==> src/rtl/hls_seq_datapath_if.sv <==
// Host-side bundle for the microcoded datapath core.
// Carries program-memory writes, register-file access, the run handshake
// and status back to the host.
//   master : host side (drives strobes, addresses, data, start)
//   slave  : datapath side (returns reg_rdata, busy, done, pc, err)
interface hls_seq_datapath_if #(
  parameter int WIDTH      = 16,
  parameter int NUM_REGS   = 8,
  parameter int PROG_DEPTH = 16
);
  localparam int RA = $clog2(NUM_REGS);
  localparam int PA = $clog2(PROG_DEPTH);
  localparam int IW = 3 + 4 * RA;

  logic             prog_we;
  logic [PA-1:0]    prog_addr;
  logic [IW-1:0]    prog_data;
  logic             reg_we;
  logic [RA-1:0]    reg_addr;
  logic [WIDTH-1:0] reg_wdata;
  logic [WIDTH-1:0] reg_rdata;
  logic             start;
  logic             busy;
  logic             done;
  logic [PA-1:0]    pc;
  logic             err;

  modport master (
    output prog_we, prog_addr, prog_data, reg_we, reg_addr, reg_wdata, start,
    input  reg_rdata, busy, done, pc, err
  );

  modport slave (
    input  prog_we, prog_addr, prog_data, reg_we, reg_addr, reg_wdata, start,
    output reg_rdata, busy, done, pc, err
  );
endinterface

==> src/rtl/hls_seq_datapath.sv <==
// Microcoded execution core: register file, adder, pipelined multiplier and
// 2:1 select unit sequenced by a host-writable program memory.
// Ports:
//   clk    : clock
//   reset  : synchronous, active-high
//   host   : hls_seq_datapath_if.slave bundle
//            (prog_we/prog_addr/prog_data  program load,
//             reg_we/reg_addr/reg_wdata/reg_rdata  register access,
//             start/busy/done  run handshake, pc, err  status)
// Instruction word, MSB to LSB: op[2:0], dst, a, b, c (each RA bits).
module hls_seq_datapath #(
  parameter int WIDTH      = 16,
  parameter int NUM_REGS   = 8,
  parameter int PROG_DEPTH = 16,
  parameter int MUL_LAT    = 2
) (
  input logic clk,
  input logic reset,
  hls_seq_datapath_if.slave host
);
  localparam int RA   = $clog2(NUM_REGS);
  localparam int PA   = $clog2(PROG_DEPTH);
  localparam int IW   = 3 + 4 * RA;
  localparam int PA1  = PA + 1;
  localparam int PIPE = (MUL_LAT > 1) ? MUL_LAT - 1 : 1;
  localparam int CW   = $clog2(MUL_LAT + 1);

  localparam logic [PA-1:0] LAST_PC = PA'(PROG_DEPTH - 1);

  localparam logic [2:0] OP_MOV  = 3'd1;
  localparam logic [2:0] OP_ADD  = 3'd2;
  localparam logic [2:0] OP_MUL  = 3'd3;
  localparam logic [2:0] OP_SEL  = 3'd4;
  localparam logic [2:0] OP_HALT = 3'd7;

  typedef enum logic [1:0] {
    ST_IDLE,
    ST_EXEC,
    ST_MULW,
    ST_DONE
  } state_e;

  state_e           state_q, state_d;
  logic [PA-1:0]    pc_q, pc_d;
  logic             err_q, err_d;
  logic [WIDTH-1:0] rdata_q, rdata_d;
  logic [CW-1:0]    mul_cnt_q, mul_cnt_d;
  logic [RA-1:0]    mul_dst_q, mul_dst_d;
  logic [WIDTH-1:0] regs_q [NUM_REGS];
  logic [WIDTH-1:0] regs_d [NUM_REGS];
  logic [WIDTH-1:0] mul_pipe_q [PIPE];
  logic [WIDTH-1:0] mul_pipe_d [PIPE];
  logic [IW-1:0]    prog_mem_q [PROG_DEPTH];

  logic [IW-1:0]    instr;
  logic [2:0]       op_f;
  logic [RA-1:0]    dst_f, a_f, b_f, c_f;
  logic [WIDTH-1:0] a_val, b_val, c_val, host_val;
  logic [WIDTH-1:0] alu_res, mul_prod;
  logic             wr_en, advance, mul_load, host_wr;
  logic [RA-1:0]    wr_addr;
  logic [WIDTH-1:0] wr_data;

  // Fetch and field decode of the instruction at the current pc.
  assign instr = prog_mem_q[pc_q];
  assign op_f  = instr[IW-1 -: 3];
  assign dst_f = instr[4*RA-1 -: RA];
  assign a_f   = instr[3*RA-1 -: RA];
  assign b_f   = instr[2*RA-1 -: RA];
  assign c_f   = instr[RA-1:0];

  assign host_wr = host.prog_we | host.reg_we;

  // Register-file read ports. Matching by loop means indices beyond
  // NUM_REGS fall through and read as zero.
  always_comb begin
    a_val    = '0;
    b_val    = '0;
    c_val    = '0;
    host_val = '0;
    for (int i = 0; i < NUM_REGS; i++) begin
      if (a_f == RA'(i))           a_val    = regs_q[i];
      if (b_f == RA'(i))           b_val    = regs_q[i];
      if (c_f == RA'(i))           c_val    = regs_q[i];
      if (host.reg_addr == RA'(i)) host_val = regs_q[i];
    end
  end

  // Single-cycle functional units; the multiply result is truncated to WIDTH.
  always_comb begin
    mul_prod = a_val * b_val;
    case (op_f)
      OP_ADD:  alu_res = a_val + b_val;
      OP_SEL:  alu_res = (c_val != '0) ? b_val : a_val;
      default: alu_res = a_val;
    endcase
  end

  // Sequencer: next state, pc, err and the single register-file write port.
  // Both host writes and instruction results share that write port because
  // they can never occur in the same state.
  always_comb begin
    state_d   = state_q;
    pc_d      = pc_q;
    err_d     = err_q;
    mul_cnt_d = mul_cnt_q;
    mul_dst_d = mul_dst_q;
    mul_load  = 1'b0;
    wr_en     = 1'b0;
    wr_addr   = dst_f;
    wr_data   = alu_res;
    advance   = 1'b0;

    case (state_q)
      ST_IDLE: begin
        if (host.reg_we) begin
          wr_en   = 1'b1;
          wr_addr = host.reg_addr;
          wr_data = host.reg_wdata;
        end
        if (host.start) begin
          pc_d    = '0;
          err_d   = 1'b0;
          state_d = ST_EXEC;
        end
      end
      ST_EXEC: begin
        if (host_wr) err_d = 1'b1;
        case (op_f)
          OP_MOV, OP_ADD, OP_SEL: begin
            wr_en   = 1'b1;
            advance = 1'b1;
          end
          OP_MUL: begin
            if (MUL_LAT == 1) begin
              wr_en   = 1'b1;
              wr_data = mul_prod;
              advance = 1'b1;
            end else begin
              mul_load  = 1'b1;
              mul_dst_d = dst_f;
              mul_cnt_d = '0;
              state_d   = ST_MULW;
            end
          end
          OP_HALT: state_d = ST_DONE;
          default: advance = 1'b1;
        endcase
      end
      ST_MULW: begin
        if (host_wr) err_d = 1'b1;
        if (mul_cnt_q == CW'(MUL_LAT - 2)) begin
          wr_en   = 1'b1;
          wr_addr = mul_dst_q;
          wr_data = mul_pipe_q[PIPE-1];
          advance = 1'b1;
        end else begin
          mul_cnt_d = mul_cnt_q + CW'(1);
        end
      end
      ST_DONE: state_d = ST_IDLE;
      default: state_d = ST_IDLE;
    endcase

    // The last program address finishes the run instead of wrapping.
    if (advance) begin
      if (pc_q == LAST_PC) begin
        state_d = ST_DONE;
      end else begin
        pc_d    = pc_q + PA'(1);
        state_d = ST_EXEC;
      end
    end
  end

  // Register-file update; a write to an index beyond NUM_REGS matches no
  // entry and is dropped.
  always_comb begin
    for (int i = 0; i < NUM_REGS; i++) begin
      regs_d[i] = regs_q[i];
      if (wr_en && (wr_addr == RA'(i))) regs_d[i] = wr_data;
    end
  end

  // Multiplier pipeline: the product enters stage 0 when a MUL issues and
  // ripples down one stage per cycle, arriving at the last stage exactly
  // on the final MULW cycle.
  always_comb begin
    for (int i = 0; i < PIPE; i++) mul_pipe_d[i] = mul_pipe_q[i];
    if (mul_load) mul_pipe_d[0] = mul_prod;
    for (int i = 1; i < PIPE; i++) mul_pipe_d[i] = mul_pipe_q[i-1];
  end

  // Host read port samples the pre-write contents, so a same-cycle write
  // to the same address returns the old value.
  assign rdata_d = host_val;

  // State and datapath registers.
  always_ff @(posedge clk) begin
    if (reset) begin
      state_q   <= ST_IDLE;
      pc_q      <= '0;
      err_q     <= 1'b0;
      rdata_q   <= '0;
      mul_cnt_q <= '0;
      mul_dst_q <= '0;
      for (int i = 0; i < NUM_REGS; i++) regs_q[i] <= '0;
      for (int i = 0; i < PIPE; i++) mul_pipe_q[i] <= '0;
    end else begin
      state_q   <= state_d;
      pc_q      <= pc_d;
      err_q     <= err_d;
      rdata_q   <= rdata_d;
      mul_cnt_q <= mul_cnt_d;
      mul_dst_q <= mul_dst_d;
      for (int i = 0; i < NUM_REGS; i++) regs_q[i] <= regs_d[i];
      for (int i = 0; i < PIPE; i++) mul_pipe_q[i] <= mul_pipe_d[i];
    end
  end

  // Program memory has no reset; it is only writable while idle.
  always_ff @(posedge clk) begin
    if (host.prog_we && (state_q == ST_IDLE) &&
        ({1'b0, host.prog_addr} < PA1'(PROG_DEPTH))) begin
      prog_mem_q[host.prog_addr] <= host.prog_data;
    end
  end

  assign host.busy      = (state_q == ST_EXEC) || (state_q == ST_MULW);
  assign host.done      = (state_q == ST_DONE);
  assign host.pc        = pc_q;
  assign host.err       = err_q;
  assign host.reg_rdata = rdata_q;
endmodule

==> src/flat_wrapper.sv <==
// flat-port wrapper written by rule: the top's interface ports become plain ports
module hls_seq_datapath_flat 
#(
  parameter int WIDTH      = 16,
  parameter int NUM_REGS   = 8,
  parameter int PROG_DEPTH = 16,
  parameter int MUL_LAT    = 2
)
  (clk, reset, host_prog_we, host_prog_addr, host_prog_data, host_reg_we, host_reg_addr, host_reg_wdata, host_start, host_reg_rdata, host_busy, host_done, host_pc, host_err);
  hls_seq_datapath_if #(.WIDTH(WIDTH), .NUM_REGS(NUM_REGS), .PROG_DEPTH(PROG_DEPTH)) host_i ();
  input logic clk;
  input logic reset;
  input wire logic [$bits(host_i.prog_we)-1:0] host_prog_we;
  input wire logic [$bits(host_i.prog_addr)-1:0] host_prog_addr;
  input wire logic [$bits(host_i.prog_data)-1:0] host_prog_data;
  input wire logic [$bits(host_i.reg_we)-1:0] host_reg_we;
  input wire logic [$bits(host_i.reg_addr)-1:0] host_reg_addr;
  input wire logic [$bits(host_i.reg_wdata)-1:0] host_reg_wdata;
  input wire logic [$bits(host_i.start)-1:0] host_start;
  output wire logic [$bits(host_i.reg_rdata)-1:0] host_reg_rdata;
  output wire logic [$bits(host_i.busy)-1:0] host_busy;
  output wire logic [$bits(host_i.done)-1:0] host_done;
  output wire logic [$bits(host_i.pc)-1:0] host_pc;
  output wire logic [$bits(host_i.err)-1:0] host_err;
  assign host_i.prog_we = host_prog_we;
  assign host_i.prog_addr = host_prog_addr;
  assign host_i.prog_data = host_prog_data;
  assign host_i.reg_we = host_reg_we;
  assign host_i.reg_addr = host_reg_addr;
  assign host_i.reg_wdata = host_reg_wdata;
  assign host_i.start = host_start;
  assign host_reg_rdata = host_i.reg_rdata;
  assign host_busy = host_i.busy;
  assign host_done = host_i.done;
  assign host_pc = host_i.pc;
  assign host_err = host_i.err;
  hls_seq_datapath #(.WIDTH(WIDTH), .NUM_REGS(NUM_REGS), .PROG_DEPTH(PROG_DEPTH), .MUL_LAT(MUL_LAT)) u_core (.clk(clk), .reset(reset), .host(host_i));
endmodule
==> config.mk <==
export PLATFORM = ihp-sg13g2
export DESIGN_NAME = hls_seq_datapath_flat
export DESIGN_NICKNAME = d
export VERILOG_FILES = /design/src/rtl/hls_seq_datapath_if.sv /design/src/rtl/hls_seq_datapath.sv /design/src/flat_wrapper.sv
export SDC_FILE = /design/constraint.sdc
export NUM_CORES = 1
export LEC_CHECK = 0
export BUFFER_PORTS_ARGS = -buffer_cell sg13g2_buf_4
export CAP_MARGIN = 15
export CORE_UTILIZATION = 30
export DETAILED_ROUTE_END_ITERATION = 10
export PLACE_DENSITY = 0.53
export SLEW_MARGIN = 20
export SYNTH_ARGS = -nofsm -noshare
export SYNTH_HDL_FRONTEND = slang
export SYNTH_SLANG_ARGS = --single-unit
==> constraint.sdc <==
create_clock -name clk -period 7.4 [get_ports clk]
set_input_delay 0 -clock clk [delete_from_list [all_inputs] [get_ports clk]]
set_output_delay 0 -clock clk [all_outputs]
set_load 0.01 [all_outputs]
# Word level (Yosys, flattened, before mapping)
# Memories as Yosys holds them, arrays and structs flattened. A register that Yosys moved wholly into a read port is not among the register bits.
# Index checks and enable logic that the tools add are counted.
# classes
addsub,3
n_mul,1
eq_ne,50
mux,88
bitwise_logic,9
reduce_logical,29
# ops
cell,n
two-way mux 16 bit,53
"== test 3 bit, second input constant",22
case mux 16 bit (2 select lines),2
"== test 3 x 2 -> 1 bit, second input constant",12
two-way mux 4 bit,5
"== test 3 x 1 -> 1 bit, second input constant",6
adder 16 bit,1
multiplier 16 x 16 -> 16 bit,1
nonzero test 16 bit,1
OR reduction 16 bit,1
zero test 3 bit,5
two-way mux 1 bit,14
two-way mux 2 bit,5
logical AND 1 bit,9
OR 1 bit,9
AND reduction 3 bit,3
case mux 2 bit (2 select lines),2
two-way mux 3 bit,2
"!= test 2 bit, second input constant",3
case mux 2 bit (3 select lines),1
case mux 3 bit (2 select lines),1
"adder 4 x 1 -> 4 bit, second input constant",1
"== test 2 bit, second input constant",2
"== test 4 bit, second input constant",1
other kinds (14),18
# totals
ff_bits,28
ram_bits,384
out_inout_bits,23
elab_cells,189
memories,3
# mem_list
memory,words,word_bits,rd,rd_clocked_by_memory_dff,write_ports,line,source
u_core.prog_mem_q,16,15,1,1,1,hls_seq_datapath.sv:53,logic [IW-1:0] prog_mem_q [PROG_DEPTH];
u_core.regs_q,8,16,8,0,8,hls_seq_datapath.sv:49,logic [WIDTH-1:0] regs_q [NUM_REGS];
u_core.mul_pipe_q,1,16,1,0,1,hls_seq_datapath.sv:51,logic [WIDTH-1:0] mul_pipe_q [PIPE];

# Depth between registers and ports, before layout
# Gate-level depths: netlist of run 1.
# logic_depth
ltp_word,16
mapped_depth,36

# Worst setup path before layout of run 1
# OpenSTA, ideal clock, no wires.
# synth_timing
kind,reg-to-reg
from,"reg, netlist name u_core.host.pc[2]"
to,mem u_core.mul_pipe_q[0][15]
setup_ps,127
arrival_time_ps,3860
required_ps,7273
slack_ps,3412
path_stages_with_launch,36
period_less_slack_ps,3988
cell_sequence,dfrbpq_1 buf_16 buf_16 mux4_1 nand2b_2 nand4_1 buf_2 nand2_2 buf_4 buf_8 mux4_1 mux2_2 buf_8 a221oi_1 or3_1 buf_1 a21o_1 and3_1 buf_2 or2_1 buf_1 nand4_1 and3_1 buf_1 and3_1 o21ai_1 a221oi_1 buf_2 or4_1 a21o_1 buf_4 nand4_1 nand4_1 o21ai_1 xnor2_1 a21oi_2
# synth_rtl
item,line
end: declaration,hls_seq_datapath.sv:51

==> impl_metrics.toml, run 1 <==
[clock_tree]
cts_resized = 0
htreeDepth = 3
clock_latency_ns = 0.31
cts-hold-fix-buffers = 20
path_clk_slew_ns = 0.03
cts_tree = "done"
cts_buffers = 61
clock_sink_count = 412
postCtsSetupRepairBufs = 0
cts_buffer_depth = 3
cts-root-buf = "buf_16"

[synthesis]
synth_seq_cells = 412
synth_cell_type_count = 42
avgSynthCellArea_um2 = 16.2
ys_warn_count = 1
yosysSeqAreaShare = 0.372
syn-instance-count = 3359
synthesis.area_um2 = 54300
ys.flop_type = "dfrbpq_1"

[timing]
layout_min_cycle_time_ns = 5.74
drv_fanout = 0
tns_ns = 0
setup_viol = 0
slew_headroom = 0.585
rsz0062_at_grt = "no"
final_max_slew_viol_count = 0
report.final.hold_viol_count = 0
worstMarginPinSlew_ns = 1.04
finClkSkew_ns = 0.0171
fmax_mhz = 174
period_share = 0.776

[final_layout]
stdcell_area_um2 = 58800
num-fill-cells = 11700
final_layout_size_suffix_gt1_frac = 0.0473
final_nets = 3742
diodes = 0
layout_common_cells = "dfrbpq_1 (412), tiehi (412), nor2_1 (393), mux2_1 (316), nand2_1 (276)"
ff_latch_area_um2 = 20200
multi_input_area_um2 = 29100
area_growth_pct = 8.39

[worst_hold_path]
holdCritStartpoint = "host_prog_addr[0]"
min_path_cells = 3
hold_class = "in2reg"

[critical_path]
worstSetupPathType = "reg2reg"
required_ns = 7.59
critPathLaunchType = "register"
cp_max_fo = 8
reg2reg_from = "u_core.host.pc[2]"
cpMostUsedCell = "buf_1"
cp_slowest_cell = "buf_1"
cp-startpoint = "u_core.host.pc[2]"
endpoint_kind = "register"
arrival_ns = 5.93
cpPeakStageDelay_ns = 0.33
worstRegToRegCells = 30

[placement]
io_buffers = 65
dpl_cell_area_um2 = 55500
hpwl_um = 111000
gp_congestion = 0.549

[drt]
via_count = 24800
ant_nets = 0
post-route-drc-count = 0
wl_per_cell_um = 38.0
wirelength_um = 141000
drt-pass1-iter-count = 5
avgViaCountPerCell = 6.70
drtIter0Drc = 1612

[floorplan]
ios = 66
start_util = 0.302
die_h_um = 460
rows = 112
design.core.area_um2 = 180000
tap_cells = 0
die_area_um2 = 212000
fp.dieW_um = 460

[outcome]
status = "finished clean"

[global_route]
grt.busiest_layer = "Metal2"
grt_pass1_vias = 24800
antenna_found_initial = 0
grt_util_metal4 = 0.00410
groute.layer.metal3.usage = 0.143
use_metal2 = 0.193
grt-ovfl-total = 0
grt_pass1_wl_um = 201000
grt_max_degree = 9
grt_usage = 0.0841

[run]
cap_violations = 0

[pwr]
powerDensity_nw_per_um2 = 141
p_leak_nw = 7840
ir_drop_mv = 4.32
[power by group]
part | total (W) | internal, W | switching (W)
combinational | 0.00249 | 0.00106 | 0.00143
sequential | 0.00381 | 0.00359 | 0.000216
clock | 0.00200 | 0.00128 | 0.000711
[path summary, 6_finish.rpt]
kind / slack (ns) / end
max: 1.66 / u_core.mul_pipe_q[0][15]
min reg2reg: 0.30 / u_core.mul_dst_q[2]
min: 0.07 / u_core.prog_mem_q[4][13]
max reg2reg: 1.66 / u_core.mul_pipe_q[0][15]
[synthesized netlist by cell type (2+ instances only)]
library cell / count / area [um^2]
nand4_1: 40 / 435
mux4_1: 117 / 4460
inv_2: 2 / 14.5
nand2b_1: 48 / 435
nor2_2: 7 / 76.2
a21o_1: 44 / 559
or3_1: 19 / 241
buf_1: 362 / 2630
or4_1: 5 / 72.6
nand2b_2: 2 / 29.0
buf_8: 29 / 684
dfrbpq_1: 412 / 20200
nor4_1: 38 / 414
nand2_2: 3 / 32.7
or2_1: 35 / 318
xnor2_1: 166 / 2410
nand3b_1: 12 / 152
buf_4: 36 / 523
nand3_1: 89 / 807
and3_2: 6 / 76.2
nor2_1: 393 / 2850
inv_1: 62 / 337
a21oi_1: 201 / 1820
nor3_1: 98 / 889
o21ai_1: 178 / 1610
nor2b_1: 24 / 218
a221oi_1: 56 / 813
mux2_1: 316 / 5730
nor4_2: 5 / 109
nor3_2: 5 / 81.6
and3_1: 16 / 203
nor2b_2: 2 / 25.4
xor2_1: 43 / 624
a21oi_2: 8 / 116
and4_1: 5 / 72.6
and2_1: 54 / 490
buf_16: 6 / 272
a22oi_1: 74 / 803
nand2_1: 276 / 2000
mux2_2: 3 / 59.9
buf_2: 61 / 553
[flip-flops by register name, summed over array words and instances (netlist names)]
name	cells
u_core.regs_q	128
u_core.mul_dst_q	3
u_core.mul_pipe_q	16
u_core.prog_mem_q	240
u_core.host.err	1
u_core.state_q	2
u_core.host.reg_rdata	16
u_core.mul_cnt_q	2
u_core.host.pc	4
[critical path, delay by kind of cell (launching register included)]
kind,cells,cell delay [ns]
XOR/XNOR,7,1.21
multiplexers,3,0.69
buffers and inverters,7,1.57
AND/OR/NAND/NOR,9,1.45
AO/OA/AOI/OAI,4,0.52
flip-flops,1,0.18
[area by class of cell]
class | count | area share
Clock inverter | 2 | 0.000247
Sequential cell | 412 | 0.343
Tie cell | 412 | 0.0508
Multi-Input combinational cell | 2388 | 0.494
Inverter | 64 | 0.00599
Timing Repair Buffer | 360 | 0.0555
Clock buffer | 65 | 0.0501
[cell families (layout without fill, tap and decap cells)]
family,count (synthesis),in the layout,synth area share
AND/OR/NAND/NOR,1182,1182,0.185
multiplexers,436,436,0.189
other,1,412,0.000134
AO/OA/AOI/OAI,561,561,0.106
XOR/XNOR,209,209,0.0559
buffers and inverters,558,491,0.0924
flip-flops,412,412,0.372
[metal layers]
metal,routed length (um),share of wire,up-vias
Metal3,65500,0.47,818
Metal5,256,0.0018,-
Metal1,-,-,12300
Metal4,6910,0.049,28
Metal2,68100,0.48,11700
[through the flow]
stage               hold slack [ns]  utilization  std cells  worst slack, ns  power (W)
floorplan                     0.160            -       3770             3.41    0.00575
CTS                         0.00446        0.327       3703             1.74    0.00827
detailed placement            0.195        0.309       3616             1.74    0.00628
finish                       0.0712        0.327       3703             1.66    0.00830
global route                 0.0220        0.327       3703             1.18    0.00862
global placement              0.193        0.309       3616             1.82    0.00626
No activity file was read; power rests on OpenSTA's default activity.
==> run 2: changes to the inputs <==
Settings changed: ABC_AREA from default to 1, PLACE_DENSITY 0.53 to 0.55.
Clock period 7.4 ns to 4.6 ns, I/O delays scaled along.
==> impl_metrics.toml, run 2 <==
[timing]
layout_min_cycle_time_ns = 4.28
slew_headroom = 0.617
setup_ws_ns = 0.322
period_share = 0.930
finClkSkew_ns = 0.0117
drv_fanout = 0
final_max_slew_viol_count = 0
worstMarginPinSlew_ns = 0.960
setup_viol = 0
report.final.hold_viol_count = 0
fmax_mhz = 234

[drt]
wl_metal4_um = 6380
post-route-drc-count = 0
wirelength_um = 139000
drtIter0Drc = 1641
wl_metal3_um = 66000
avgViaCountPerCell = 5.96
drt-pass1-iter-count = 5
metal2_length_um = 65400
via_count = 28100
ant_nets = 0
wl_per_cell_um = 29.5

[worst_hold_path]
hold_class = "in2reg"
holdCritStartpoint = "host_prog_addr[2]"
min_path_cells = 5

[clock_tree]
clock_latency_ns = 0.30
cts_tree = "done"
cts-root-buf = "buf_16"
cts_buffers = 61
htreeDepth = 3
cts_buffer_depth = 3
path_clk_slew_ns = 0.03
clock_sink_count = 412

[synthesis]
synthesis.area_um2 = 52400
ys_warn_count = 1
synth_seq_cells = 412
yosys.area.top_type = "dfrbpq_1"
yosysSeqAreaShare = 0.385
yosysMostFrequentCell = "nand2_1"
avgSynthCellArea_um2 = 13.1
ys.flop_type = "dfrbpq_1"
synth_commonest_cells = "nand2_1 (741), o21ai_1 (473), dfrbpq_1 (412)"
syn-instance-count = 4011
synth_area_leaders = "dfrbpq_1 (38%), nand2_1 (10%), o21ai_1 (8.2%), nor2_1 (5.0%), a21oi_1 (4.7%)"
synth_top_area_share = 0.385
synth_cell_type_count = 39

[critical_path]
cp_slowest_cell = "xnor2_1"
cpPeakStageDelay_ns = 0.20
cp-startpoint = "u_core.host.pc[0]"
cp_max_fo = 8
required_ns = 4.78
endpoint_kind = "register"
worstRegToRegCells = 38
critPathLaunchType = "register"
reg2reg_from = "u_core.host.pc[0]"
worstSetupPathType = "reg2reg"
arrival_ns = 4.46

[floorplan]
die_h_um = 453
start_util = 0.302
rows = 110
die_area_um2 = 205000
fp.dieW_um = 453
ios = 66
tap_cells = 0
design.core.area_um2 = 174000

[pwr]
p_leak_nw = 7340
powerDensity_nw_per_um2 = 215
ir_drop_mv = 8.37
finalPower_w = 0.0130

[final_layout]
final_nets = 4747
diodes = 0
area_growth_pct = 15.0
final_layout_size_suffix_gt1_frac = 0.102
largest-register = "u_core.prog_mem_q"
layout_common_cells = "nand2_1 (730), o21ai_1 (473), tiehi (412), dfrbpq_1 (410), buf_1 (407)"
layout_commonest_cell = "nand2_1"
largest_reg_flops = 240
top_regs = "u_core.prog_mem_q x240, u_core.regs_q x128"

[placement]
hpwl_um = 111000
gp_congestion = 0.567
pre_cts_slack_ns = -0.0297
io_buffers = 65

[run]
cap_violations = 0

[global_route]
grt_max_degree = 9
grt_usage = 0.0853
grt-ovfl-total = 0
grt_pass1_wl_um = 202000
antenna_found_initial = 0
grt_pass1_vias = 27100

[outcome]
status = "finished clean"
==> run 2: changes by cell type after synthesis, moves of 117 or more <==
cell / delta
nand2_1: +465
mux2_1: -316
o21ai_1: +295
inv_1: +230
nand3_1: +153
mux4_1: -117
==> run 2: report_power, final <==
group / switching (W) / internal [W]
logic: 0.00218 / 0.00134
registers: 0.000411 / 0.00586
clock network: 0.00111 / 0.00205
==> run 2: per-layer routing <==
layer	track usage	part of all wire	vias up
Metal3	0.151	0.48	902
Metal1	-	-	14300
Metal5	0.00138	0.0064	-
Metal2	0.189	0.47	12800
Metal4	0.00212	0.046	58
==> run 2: worst max-delay path: cells and delay by family, from the launching register on <==
family,cells,cell delay (ns)
AOI/OAI and AO/OA,1,0.07
buffers and inverters,7,0.70
DFF,1,0.19
xor gates and xnor gates,11,1.79
and+or+nand+nor,19,1.40
==> run 2: repair_timing <==
action	CTS	global route
cloned	0	0
endpoints found under the hold margin	50	0
hold buffers	21	0
gates resized for setup	0	72
setup buffers	2	108
setup endpoints to repair	1	46
pin swaps	1	81
==> run 2: logic make-up (layout without fill, tap and decap cells) <==
group           count (synthesis)  in the layout  share of synthesized area
flops                         412            412                      0.385
compound gates                917            917                      0.168
simple gates                 1831           1831                      0.290
other cells                     1            412                   0.000138
xor+xnor                      165            165                     0.0457
buf+inv                       685            970                      0.111
==> run 2: area by class of cell <==
type	instances	area, um^2
tie	412	2990
clock buffer	65	2950
sequential	412	20200
inverter	310	1800
multi-input combinational	2913	26600
timing repair buffer	594	5820
fill	11500	113000
clock inverter	1	10.9
==> run 2: final timing paths <==
| check | end | slack (ns) |
|---|---|---|
| max reg2reg | u_core.mul_pipe_q[0][15] | 0.32 |
| min | u_core.prog_mem_q[6][12] | 0.05 |
| max | u_core.mul_pipe_q[0][15] | 0.32 |
| min reg2reg | u_core.prog_mem_q[5][2] | 0.28 |
==> run 2: stage by stage <==
stage	TNS [ns]	cells	area, um^2	utilization	hold slack, ns
floorplan	0	4422	55400	-	0.137
detailed placement	-0.0297	4511	55600	0.320	0.197
finish	0	4707	60300	0.347	0.0522
global route	-0.0773	4707	60300	0.347	0.0197
CTS	0	4600	59000	0.340	0.000332
global placement	0	4511	55600	0.320	0.188
==> run 3: changes to the inputs <==
Settings changed: CORE_MARGIN from default to 20, CORE_UTILIZATION 30 to 58, PLACE_DENSITY 0.55 to 0.89.
==> impl_metrics.toml, run 3 (synthesis gave the netlist of run 2 again) <==
[outcome]
status = "finished clean"

[pwr]
power_frac_comb = 0.271
p_int_w = 0.00922
ir_drop_mv = 4.97
powerDensity_nw_per_um2 = 215
switchingPower_w = 0.00370
finalPower_w = 0.0129
seq_power_share = 0.485
clockPowerShare = 0.244
p_sw_frac = 0.286
p_leak_nw = 2170

[worst_hold_path]
hold_class = "in2reg"

[timing]
layout_min_cycle_time_ns = 4.58
holdWs_ns = 0.0817
worstMarginPinSlew_ns = 0.857
slew_headroom = 0.658
setup_viol = 0
final_max_slew_viol_count = 0
fmax_mhz = 218
drv_fanout = 0
report.final.hold_viol_count = 0
finClkSkew_ns = 0.0159
period_share = 0.996
rsz0062_at_grt = "yes"
tns_ns = 0

[floorplan]
die_area_um2 = 116000
start_util = 0.592
fp.dieW_um = 341
die_h_um = 341
ios = 66
rows = 78
tap_cells = 0
design.core.area_um2 = 88600

[global_route]
antenna_found_initial = 0
grt_pass1_wl_um = 189000
grt_usage = 0.137
grt-ovfl-total = 0
grt_pass1_vias = 27000
grt_max_degree = 9

[critical_path]
rrSetupSlack_ns = 0.02
worstSetupPathType = "reg2reg"
cp_slowest_cell = "dfrbpq_2"
cp_max_fo = 8
endpoint_kind = "register"
cpPeakStageDelay_ns = 0.31
arrival_ns = 4.77
required_ns = 4.79
critPathLaunchType = "register"

[clock_tree]
cts_buffer_depth = 3
cts-root-buf = "buf_16"
path_clk_slew_ns = 0.03
cts_tree = "done"
htreeDepth = 3
cts_buffers = 61
clock_sink_count = 412
clock_latency_ns = 0.30

[drt]
wl_per_cell_um = 27.9
avgViaCountPerCell = 6.47
drt-pass1-iter-count = 6
wl_metal3_um = 51700
via_count = 30200
wirelength_um = 130000
metal2_length_um = 57700
wl_metal4_um = 18300
drtIter0Drc = 2846
post-route-drc-count = 0
ant_nets = 0

[final_layout]
final_layout_size_suffix_gt1_frac = 0.103
top_regs = "u_core.prog_mem_q x240, u_core.regs_q x128"
final_nets = 4708
layout_common_cells = "nand2_1 (728), o21ai_1 (473), tiehi (412), dfrbpq_1 (410), buf_1 (374)"
diodes = 0
largest-register = "u_core.prog_mem_q"
largest_reg_flops = 240
stdcell_area_um2 = 60000
area_growth_pct = 14.4
layout_commonest_cell = "nand2_1"

[run]
cap_violations = 0

[placement]
hpwl_um = 97900
gp_congestion = 0.648
dpl_cell_area_um2 = 54800
io_buffers = 65
-- run 3: final timing paths --
check | depth (start not counted) | startpoint | endpoint
worst max-delay path | 37 | u_core.host.pc[0] | u_core.mul_pipe_q[0][15]
worst min register to register | 2 | u_core.prog_mem_q[5][11] | u_core.prog_mem_q[5][11]
worst max register to register | 37 | u_core.host.pc[0] | u_core.mul_pipe_q[0][15]
worst min-delay path | 5 | host_prog_addr[2] | u_core.prog_mem_q[12][14]
-- run 3: timing repair --
item,in CTS,in global routing
hold buffers,22,0
setup endpoints to repair,35,53
setup buffers,0,144
pin swaps,0,97
endpoints found under the hold margin,45,0
gates resized for setup,7,110
-- run 3: cell type report --
cell class / instances / area, um^2
repair buffers: 555 / 5430
tie cells: 412 / 2990
clock inverters: 1 / 10.9
inverters: 310 / 1800
fillers: 4294 / 28600
flip-flops and latches: 412 / 20200
clock buffers: 65 / 2950
multi-input cells: 2913 / 26600
-- run 3: worst max-delay path: cells and delay by family (launching register included) --
family,cells,cell delay (ns)
buffers and inverters,5,0.50
AND/OR/NAND/NOR,19,1.54
XOR/XNOR,12,2.01
AO/OA/AOI/OAI,1,0.11
flip-flops,1,0.31
-- run 3: per-layer routing --
metal	up-vias	part of all wire	global-route usage
Metal4	260	0.14	0.0177
Metal5	-	0.018	0.00275
Metal1	14200	-	-
Metal3	2394	0.40	0.207
Metal2	13300	0.44	0.333
-- run 3: power by group through the flow --
| stage | sequential (W) | clock [W] | combinational (W) |
|---|---|---|---|
| floorplan | 0.00605 | 0 | 0.00255 |
| global route | 0.00630 | 0.00328 | 0.00376 |
| global placement | 0.00626 | 0 | 0.00291 |
| finish | 0.00626 | 0.00315 | 0.00350 |
| detailed placement | 0.00627 | 0 | 0.00299 |
| CTS | 0.00624 | 0.00316 | 0.00304 |
-- run 3: stage by stage --
step | instances | setup slack (ns) | utilization
CTS | 4525 | 0.0201 | 0.656
global route | 4668 | -0.168 | 0.677
detailed placement | 4437 | -0.135 | 0.618
floorplan | 4422 | 0.890 | -
global placement | 4437 | -0.0263 | 0.618
finish | 4668 | 0.0202 | 0.677
